===== config.mk =====
export PLATFORM = asap7
export DESIGN_NAME = vdac_stream
export DESIGN_NICKNAME = d
export VERILOG_FILES = /design/src/rtl/vdac_stream_pkg.sv /design/src/rtl/vdac_fifo.sv /design/src/rtl/vdac_stream.sv
export SDC_FILE = /design/constraint.sdc
export NUM_CORES = 1
export LEC_CHECK = 0
export BUFFER_PORTS_ARGS = -buffer_cell BUFx2_ASAP7_75t_R
export CORE_MARGIN = 1
export CORE_UTILIZATION = 30
export CORNER = TC
export CTS_CLUSTER_DIAMETER = 5
export DETAILED_ROUTE_END_ITERATION = 10
export GPL_TIMING_DRIVEN = 0
export MAX_ROUTING_LAYER = M5
export PLACE_DENSITY = 0.56
export SLEW_MARGIN = 40
export SYNTH_ARGS = -nofsm -noshare
export SYNTH_HDL_FRONTEND = slang
export SYNTH_HIERARCHICAL = 1
export SYNTH_MINIMUM_KEEP_SIZE = 0
export SYNTH_SLANG_ARGS = --single-unit
export TNS_END_PERCENT = 20

===== constraint.sdc =====
# times in ps, capacitances in fF
create_clock -name i_clk -period 710 [get_ports i_clk]
set_clock_uncertainty 20 [all_clocks]
set_input_delay 177.5 -clock i_clk [delete_from_list [all_inputs] [get_ports i_clk]]
set_output_delay 177.5 -clock i_clk [all_outputs]
set_load 3 [all_outputs]

===== src/rtl/vdac_stream_pkg.sv =====
// Shared types for the vdac streaming front-end.
package vdac_stream_pkg;

  // Sequencer states, encoded in two bits.
  typedef enum logic [1:0] {
    ST_IDLE  = 2'd0,
    ST_PRIME = 2'd1,
    ST_RUN   = 2'd2
  } state_e;

  // Largest positive code for a given DAC width: sign bit 0, all others 1.
  function automatic int unsigned max_code_val(input int unsigned bitwidth);
    return (32'd1 << (bitwidth - 1)) - 32'd1;
  endfunction

endpackage


===== src/rtl/vdac_fifo.sv =====
// Sample buffer: power-of-2 depth, synchronous reset, head exposed combinationally.
module vdac_fifo #(
  parameter int DEPTH = 4,
  parameter int WIDTH = 8
) (
  input  logic                           i_clk,
  input  logic                           i_rst,
  input  logic                           i_push,
  input  logic                           i_pop,
  input  logic [WIDTH-1:0]               i_data,
  output logic [WIDTH-1:0]               o_data,
  output logic [$clog2(DEPTH+1)-1:0]     o_count,
  output logic                           o_full,
  output logic                           o_empty
);

  localparam int PW = $clog2(DEPTH);
  localparam int CW = $clog2(DEPTH + 1);

  logic [WIDTH-1:0] mem_q [DEPTH];
  logic [WIDTH-1:0] mem_d [DEPTH];
  logic [PW-1:0]    wr_ptr_q, wr_ptr_d;
  logic [PW-1:0]    rd_ptr_q, rd_ptr_d;
  logic [CW-1:0]    count_q, count_d;
  logic             push_ok, pop_ok;

  assign o_full  = (count_q == CW'(DEPTH));
  assign o_empty = (count_q == '0);
  assign o_count = count_q;
  assign o_data  = mem_q[rd_ptr_q];

  // A full FIFO refuses pushes even when a pop happens in the same cycle.
  always_comb begin
    push_ok  = i_push & ~o_full;
    pop_ok   = i_pop & ~o_empty;
    mem_d    = mem_q;
    wr_ptr_d = wr_ptr_q;
    rd_ptr_d = rd_ptr_q;
    count_d  = count_q;
    if (push_ok) begin
      mem_d[wr_ptr_q] = i_data;
      wr_ptr_d        = wr_ptr_q + PW'(1);
    end
    if (pop_ok) begin
      rd_ptr_d = rd_ptr_q + PW'(1);
    end
    case ({push_ok, pop_ok})
      2'b10:   count_d = count_q + CW'(1);
      2'b01:   count_d = count_q - CW'(1);
      default: count_d = count_q;
    endcase
  end

  // Pointer/count registers; storage itself needs no reset.
  always_ff @(posedge i_clk) begin
    mem_q <= mem_d;
    if (i_rst) begin
      wr_ptr_q <= '0;
      rd_ptr_q <= '0;
      count_q  <= '0;
    end else begin
      wr_ptr_q <= wr_ptr_d;
      rd_ptr_q <= rd_ptr_d;
      count_q  <= count_d;
    end
  end

endmodule


===== src/rtl/vdac_stream.sv =====
// Streaming front-end for the tri-state-inverter voltage DAC array:
// FIFO buffering, paced sample release and first-order error-feedback shaping.
module vdac_stream
  import vdac_stream_pkg::*;
#(
  parameter int BITWIDTH   = 6,
  parameter int EXTRA_BITS = 2,
  parameter int FIFO_DEPTH = 4,
  parameter int DIV_WIDTH  = 8
) (
  input  logic                                i_clk,
  input  logic                                i_rst,
  input  logic                                i_enable,
  input  logic [DIV_WIDTH-1:0]                i_div,
  input  logic [BITWIDTH+EXTRA_BITS-1:0]      i_sample,
  input  logic                                i_valid,
  output logic                                o_ready,
  output logic [$clog2(FIFO_DEPTH+1)-1:0]     o_level,
  output logic [BITWIDTH-1:0]                 o_dac_data,
  output logic                                o_dac_enable,
  output logic                                o_underrun
);

  localparam int W  = BITWIDTH + EXTRA_BITS;
  localparam int EW = (EXTRA_BITS > 0) ? EXTRA_BITS : 1;
  localparam logic [BITWIDTH-1:0] MAX_CODE = BITWIDTH'(max_code_val(BITWIDTH));

  state_e               state_q, state_d;
  logic [DIV_WIDTH-1:0] div_q, div_d;
  logic [W-1:0]         held_q, held_d;
  logic [EW-1:0]        err_q, err_d;
  logic [BITWIDTH-1:0]  dac_data_q, dac_data_d;
  logic                 dac_enable_q, dac_enable_d;
  logic                 underrun_q, underrun_d;

  logic                 fifo_full, fifo_empty, push, pop, tick;
  logic [W-1:0]         fifo_head;
  logic [W:0]           sum;
  logic                 overflow;
  logic [BITWIDTH-1:0]  shape_code;
  logic [EW-1:0]        shape_err;

  assign o_ready = ~fifo_full;
  assign push    = i_valid & o_ready;

  vdac_fifo #(
    .DEPTH (FIFO_DEPTH),
    .WIDTH (W)
  ) u_fifo (
    .i_clk   (i_clk),
    .i_rst   (i_rst),
    .i_push  (push),
    .i_pop   (pop),
    .i_data  (i_sample),
    .o_data  (fifo_head),
    .o_count (o_level),
    .o_full  (fifo_full),
    .o_empty (fifo_empty)
  );

  // err is never negative, so only the positive side can exceed the code range.
  assign sum      = {held_q[W-1], held_q} + {{(W + 1 - EW){1'b0}}, err_q};
  assign overflow = ~sum[W] & sum[W-1];

  if (EXTRA_BITS > 0) begin : g_shape
    assign shape_code = sum[W-1:EXTRA_BITS];
    assign shape_err  = sum[EW-1:0];
  end else begin : g_trunc
    assign shape_code = sum[W-1:0];
    assign shape_err  = '0;
  end

  assign tick = (state_q != ST_IDLE) && (div_q == i_div);

  // Next-state: sequencer, update-period divider, held sample and shaper.
  always_comb begin
    state_d      = state_q;
    div_d        = div_q;
    held_d       = held_q;
    err_d        = err_q;
    dac_data_d   = dac_data_q;
    dac_enable_d = dac_enable_q;
    underrun_d   = 1'b0;
    pop          = 1'b0;
    if (!i_enable) begin
      state_d      = ST_IDLE;
      div_d        = '0;
      held_d       = '0;
      err_d        = '0;
      dac_data_d   = '0;
      dac_enable_d = 1'b0;
    end else begin
      if (state_q == ST_IDLE) begin
        div_d = '0;
      end else if (div_q >= i_div) begin
        div_d = '0;
      end else begin
        div_d = div_q + DIV_WIDTH'(1);
      end
      case (state_q)
        ST_IDLE: state_d = ST_PRIME;
        ST_PRIME: begin
          if (tick && !fifo_empty) begin
            pop          = 1'b1;
            held_d       = fifo_head;
            state_d      = ST_RUN;
            dac_enable_d = 1'b1;
          end
        end
        ST_RUN: begin
          if (tick) begin
            if (!fifo_empty) begin
              pop    = 1'b1;
              held_d = fifo_head;
            end else begin
              underrun_d = 1'b1;
            end
          end
          if (overflow) begin
            dac_data_d = MAX_CODE;
            err_d      = '0;
          end else begin
            dac_data_d = shape_code;
            err_d      = shape_err;
          end
        end
        default: state_d = ST_IDLE;
      endcase
    end
  end

  // All sequencer state and registered outputs; reset takes priority.
  always_ff @(posedge i_clk) begin
    if (i_rst) begin
      state_q      <= ST_IDLE;
      div_q        <= '0;
      held_q       <= '0;
      err_q        <= '0;
      dac_data_q   <= '0;
      dac_enable_q <= 1'b0;
      underrun_q   <= 1'b0;
    end else begin
      state_q      <= state_d;
      div_q        <= div_d;
      held_q       <= held_d;
      err_q        <= err_d;
      dac_data_q   <= dac_data_d;
      dac_enable_q <= dac_enable_d;
      underrun_q   <= underrun_d;
    end
  end

  assign o_dac_data   = dac_data_q;
  assign o_dac_enable = dac_enable_q;
  assign o_underrun   = underrun_q;

endmodule


# After elaboration in Yosys (flattened, before gate mapping)

Index checks and enable logic that the tools add are counted.

Bitwise operators: 12
Eq/ne operators: 9
Reductions and logical operators: 15
$add $sub $neg: 6
Magnitude comparators: 4
Mux-type cells: 21

Operators with widths:

| cell                                                                   | number |
|---|---|
| 8-bit two-way mux                                                      | 6 |
| 32-bit bitwise mux                                                     | 1 |
| 8-bit binary-select mux with 2-bit select                              | 1 |
| 8-bit demux with 2-bit select                                          | 1 |
| 8-bit one-hot mux with 2 select lines                                  | 1 |
| 8-bit by 3-bit adder with 9-bit output                                 | 1 |
| 8-bit by 1-bit adder with 8-bit output (second input constant)         | 1 |
| 8-bit equality test                                                    | 1 |
| 8-bit greater-or-equal comparator                                      | 1 |
| 4-bit OR reduction                                                     | 2 |
| 3-bit greater-or-equal comparator (second input constant)              | 2 |
| 6-bit two-way mux                                                      | 1 |
| 2-bit inequality test (second input constant)                          | 3 |
| 1-bit NOT                                                              | 6 |
| 2-bit NOT with 3-bit output                                            | 2 |
| 2-bit one-hot mux with 3 select lines                                  | 1 |
| 3-bit one-hot mux with 2 select lines                                  | 1 |
| 2-bit nonzero test                                                     | 3 |
| 1-bit two-way mux                                                      | 5 |
| 2-bit by 1-bit adder with 2-bit output (second input constant)         | 2 |
| 1-bit bitwise AND                                                      | 4 |
| 2-bit by 1-bit equality test with 1-bit output (second input constant) | 2 |
| 2-bit equality test (second input constant)                            | 2 |
| 2-bit two-way mux                                                      | 2 |
| 12 further kinds                                                       | 15 |

Register bits: 67
Output and inout port bits: 12
Word-level logic and storage cells: 81
Input bits: 20

# Logic depth before layout (Yosys ltp)

Word-level depth: 9
Mapped depth: 11
Mapped depth without buffers: 9

# Modules after synthesis

Netlist, hierarchy kept.

By module, submodules not included:

| module      | cells an instance | seq. area each (µm²) | instances | area an instance (µm²) |
|---|---|---|---|---|
| vdac_fifo   | 219               | 11.372               | 1         | 28.154 |
| vdac_stream | 175               | 8.165                | 1         | 23.634 |

# Least setup slack after synthesis

OpenSTA, ideal clock, no wires.

Path type: input port to flip-flop
Start: input port i_div[3]
End: register u_fifo.rd_ptr_q[1]
Required time: 669.6 ps
Setup time: 20.4 ps
Path slack: 253.5 ps
Data arrival time: 416.1 ps
Buffers on the path: 0
Stages: 8
Cell sequence: XOR2x2 AND4x1 AND4x1 AND2x2 INVx1 OR3x1 XNOR2x1 NOR2x2

Cells in the longest elaborated chain, start to end: 7
Elaborated cells between the ends (all ways): 8
Those cells by class: 1 x eq/ne; 4 x mux; 1 x bitwise; 2 x reduce/logical

RTL lines:

| item                                    | RTL line           | RTL |
|---|---|---|
| start, declared                         | vdac_stream.sv:14  | `input logic [DIV_WIDTH-1:0] i_div,` |
| 8-bit equality test *                   | vdac_stream.sv:73  | `assign tick = (state_q != ST_IDLE) && (div_q == i_div);` |
| 1-bit logical AND *                     | vdac_stream.sv:73  |  |
| 1-bit logical AND                       | vdac_stream.sv:103 | `if (tick && !fifo_empty) begin` |
| 1-bit two-way mux                       | vdac_stream.sv:103 |  |
| 1-bit one-hot mux with 2 select lines * | vdac_stream.sv:100 | `case (state_q)` |
| 1-bit two-way mux *                     | vdac_stream.sv:85  | `if (!i_enable) begin` |
| named net pop                           | vdac_stream.sv:36  | `logic fifo_full, fifo_empty, push, pop, tick;` |
| 1-bit bitwise AND *                     | vdac_fifo.sv:35    | `pop_ok = i_pop & ~o_empty;` |
| end signal, assigned                    | vdac_fifo.sv:63    | `rd_ptr_q <= rd_ptr_d;` |
| end, declared                           | vdac_fifo.sv:23    | `logic [PW-1:0] rd_ptr_q, rd_ptr_d;` |

The timed path passes the listed nets; every way through them passes the cells marked *.
A chain may end at the register's enable or synchronous reset.

# Worst setup path in the final report

Same ends and word-level chain as after synthesis.

==> impl_metrics.tcl <==
set metrics [dict create \
    status "finished, final reports clean" \
    port-buffer-count 31 \
    vias 3396 \
    max_freq_mhz 2280 \
    finalHoldViolCount 0 \
    numCtsBuffers 9 \
    regArea_um2 19.5 \
    maxCapViolCount 0 \
    ys_types 40 \
    async_flop_share_pct 0 \
    path_cells "BUFx2 -> XOR2x2 -> AND4x1 -> AND4x1 -> AND2x2 -> INVx1 -> OR3x1 -> XNOR2x1 -> NOR2x2" \
    grt_overflow 0 \
    wl_um 896 \
    die_w_um 15.1 \
    finalCritPeriodShare_pct 61.8 \
    synth_nets 415 \
    power_density_nw_per_um2 5670 \
    ys.flop_type "DFFHQNx1" \
    grt_max_degree 13 \
    n_antenna_cell 0 \
    worst_pin_slew_ps 82.8 \
    r2r_cells 11 \
    layout_common_cells "DFFHQNx1 (67), INVx1 (47), BUFx2 (41), NAND2x1 (40), OA21x2 (27)" \
    min_from "o_dac_enable" \
    clock_latency_ps 64 \
    fin_area_um2 59.2 \
    clockBufferDepth 2 \
    endpoint_kind "flip-flop" \
    max-slew-margin-rel_pct 74.1 \
    ys_seq_area_share_pct 37.7 \
    vdd_ir_drop_max_uv 1770 \
    yosysWarningCount 33 \
    hp-class "reg2reg" \
    drt_iter0_markers 70 \
    gp_congestion 0.564 \
    r2r_slack_ps 320 \
    cp.required_ps 740 \
    clkSinkCount 67 \
    grt_pass1_wl_um 1480 \
    dpl_cell_area_um2 56.8 \
    grt.total_usage_pct 6.50 \
    rsz0062_at_grt "no" \
    cpMaxStageDelayCell "AND4x1" \
    crit_top_cell "AND4x1" \
    final_common_cell "DFFHQNx1" \
    grt_pass1_vias 3254 \
    num_rows 48 \
    die_area_um2 229 \
    synthSimpleGateAreaFrac_pct 24.7 \
    drc_errors 0 \
    slowest_delay_ps 56 \
    io_pins 32 \
    final_max_slew_viol_count 0 \
    synth-xor-area-share_pct 6.62 \
    whs_endpoint "o_dac_enable" \
    layout-drive-gt1-share_pct 37.9 \
    wl_per_cell_um 1.67 \
    synth_comb_area_leader "simple AND/OR/NAND/NOR gates" \
    leakage_nw 52.8 \
    start_util_pct 30.6 \
    synth_cells 394 \
    hpwlAfterDp_um 692 \
    cts_tree "done" \
    synth_fa_ha_area_share_pct 0.648 \
    fill_cells 804 \
    hold_ws_ps 34.6 \
    clockRootBuffer "BUFx4" \
    cts-hold-fix-buffers 0 \
    first_pass_iters 4 \
    core_um2 169 \
    syn_to_final_growth_pct 14.3 \
    cp-start-kind "input port" \
    ctsHtreeMaxLevel 3 \
    post-route-min-period_ps 439 \
    die_y_um 15.1 \
    avgSynthCellArea_um2 0.131 \
    total_power_uw 336 \
    nets 457 \
    final-setup-viol-count 0 \
    multi_input_area_um2 27.5 \
    whs_path_depth 1 \
    layoutNonFillerInstCount 537 \
    cts_resized 0 \
    syn_area_um2 51.8 \
    worstSetupPathType "in2reg" \
    vias_per_cell 6.32 \
    ys_ff_latch 67 \
    cp_max_fo 9 \
    r2r_end "u_fifo/rd_ptr_q[1]" \
    arrival_ps 469 \
    reg2reg_from "u_fifo/o_count[1]" \
    placed_cells 521 \
    ant_nets 0 \
    setup_tns_ps 0 \
    cts_setup_buffers 0 \
    critical_path.startpoint "i_div[3]" \
    clk_pin_slew_worst_paths_ps 23 \
    synth-compound-area-share_pct 21.2 \
]
## cell type report
type / instances / area share [%]
Inverter: 48 / 3.57
Timing Repair Buffer: 31 / 3.82
Buffer: 23 / 4.38
Sequential cell: 67 / 33.0
Clock inverter: 3 / 0.419
Tap cell: 96 / 4.73
Multi-Input combinational cell: 256 / 46.5
Clock buffer: 13 / 3.57
## Yosys cell counts (2+ instances only)
library cell,count,area (µm²)
OR2x2,5,0.437
NAND2x2,2,0.292
AND5x1,5,0.583
BUFx2,10,0.729
AND2x2,15,1.31
DFFHQNx1,67,19.5
XOR2x2,13,2.08
AO211x2,2,0.467
OA211x2,21,2.45
OR3x1,9,0.787
OA21x2,27,2.76
AO21x2,2,0.204
BUFx3,2,0.175
OR4x1,4,0.408
AND4x1,9,0.919
XNOR2x1,4,0.700
OR5x1,12,1.40
AND3x1,20,1.75
INVx1,47,2.06
XNOR2x2,4,0.642
AOI21x1,6,0.700
OAI21x1,6,0.700
NOR2x1,10,0.875
NAND2x1,40,3.50
AOI221x1,4,0.816
AO21x1,26,2.27
BUFx6f,9,1.31
## cell families after synthesis
| group | after synthesis |
|---|---|
| xor gates and xnor gates | 21 |
| and+or+nand+nor | 135 |
| buffers and inverters | 71 |
| AOI/OAI and AO/OA | 98 |
| DFF | 67 |
| adders and majority gates | 2 |
## flip-flops by register name, summed over array words and instances, names as in the netlist
signal	count
state_q	2
o_dac_enable	1
u_fifo/rd_ptr_q	2
u_fifo/mem_q	32
u_fifo/o_count	3
u_fifo/wr_ptr_q	2
err_q	2
held_q	8
div_q	8
o_dac_data	6
o_underrun	1
## power breakdown
| group | internal [mW] | switching, mW | total [mW] | leakage, nW |
|---|---|---|---|---|
| Combinational | 0.0431 | 0.0299 | 0.0731 | 34.6 |
| Clock | 0.0611 | 0.0426 | 0.104 | 3.23 |
| Sequential | 0.146 | 0.0134 | 0.159 | 15.0 |
| Total | 0.250 | 0.0860 | 0.336 | 52.8 |
## stage by stage
stage                     utilization [%]  worst slack [ps]
after floorplan                         -               254
after global placement               33.6               203
after detailed placement             33.6               202
after CTS                            35.0               274
after global routing                 35.0               265
final                                35.0               271
## layer usage
| layer | track usage (%) | up-vias | routed length [µm] |
|---|---|---|---|
| M2 | 11.8 | 1844 | 417 |
| M1 | - | 1437 | - |
| M5 | 1.95 | 0 | 30 |
| M6 | - | 0 | 0 |
| M7 | - | - | 0 |
| M4 | 1.77 | 24 | 40 |
| M3 | 9.03 | 91 | 408 |
## worst max path at each step
| stage | end | slack [ps] | cells after the start |
|---|---|---|---|
| floorplan | u_fifo/rd_ptr_q[1] | 254 | 8 |
| global placement | u_fifo/rd_ptr_q[1] | 203 | 9 |
| detailed placement | u_fifo/rd_ptr_q[1] | 202 | 9 |
| CTS | u_fifo/rd_ptr_q[1] | 274 | 9 |
| global route | u_fifo/rd_ptr_q[1] | 265 | 9 |
| finish | u_fifo/rd_ptr_q[1] | 271 | 9 |
## critical path, delay by kind of cell
family / cells / cell delay (ps)
AND/OR/NAND/NOR: 5 / 182
XOR/XNOR: 2 / 64
buffers and inverters: 2 / 42
(Power assumes the default switching activity.)
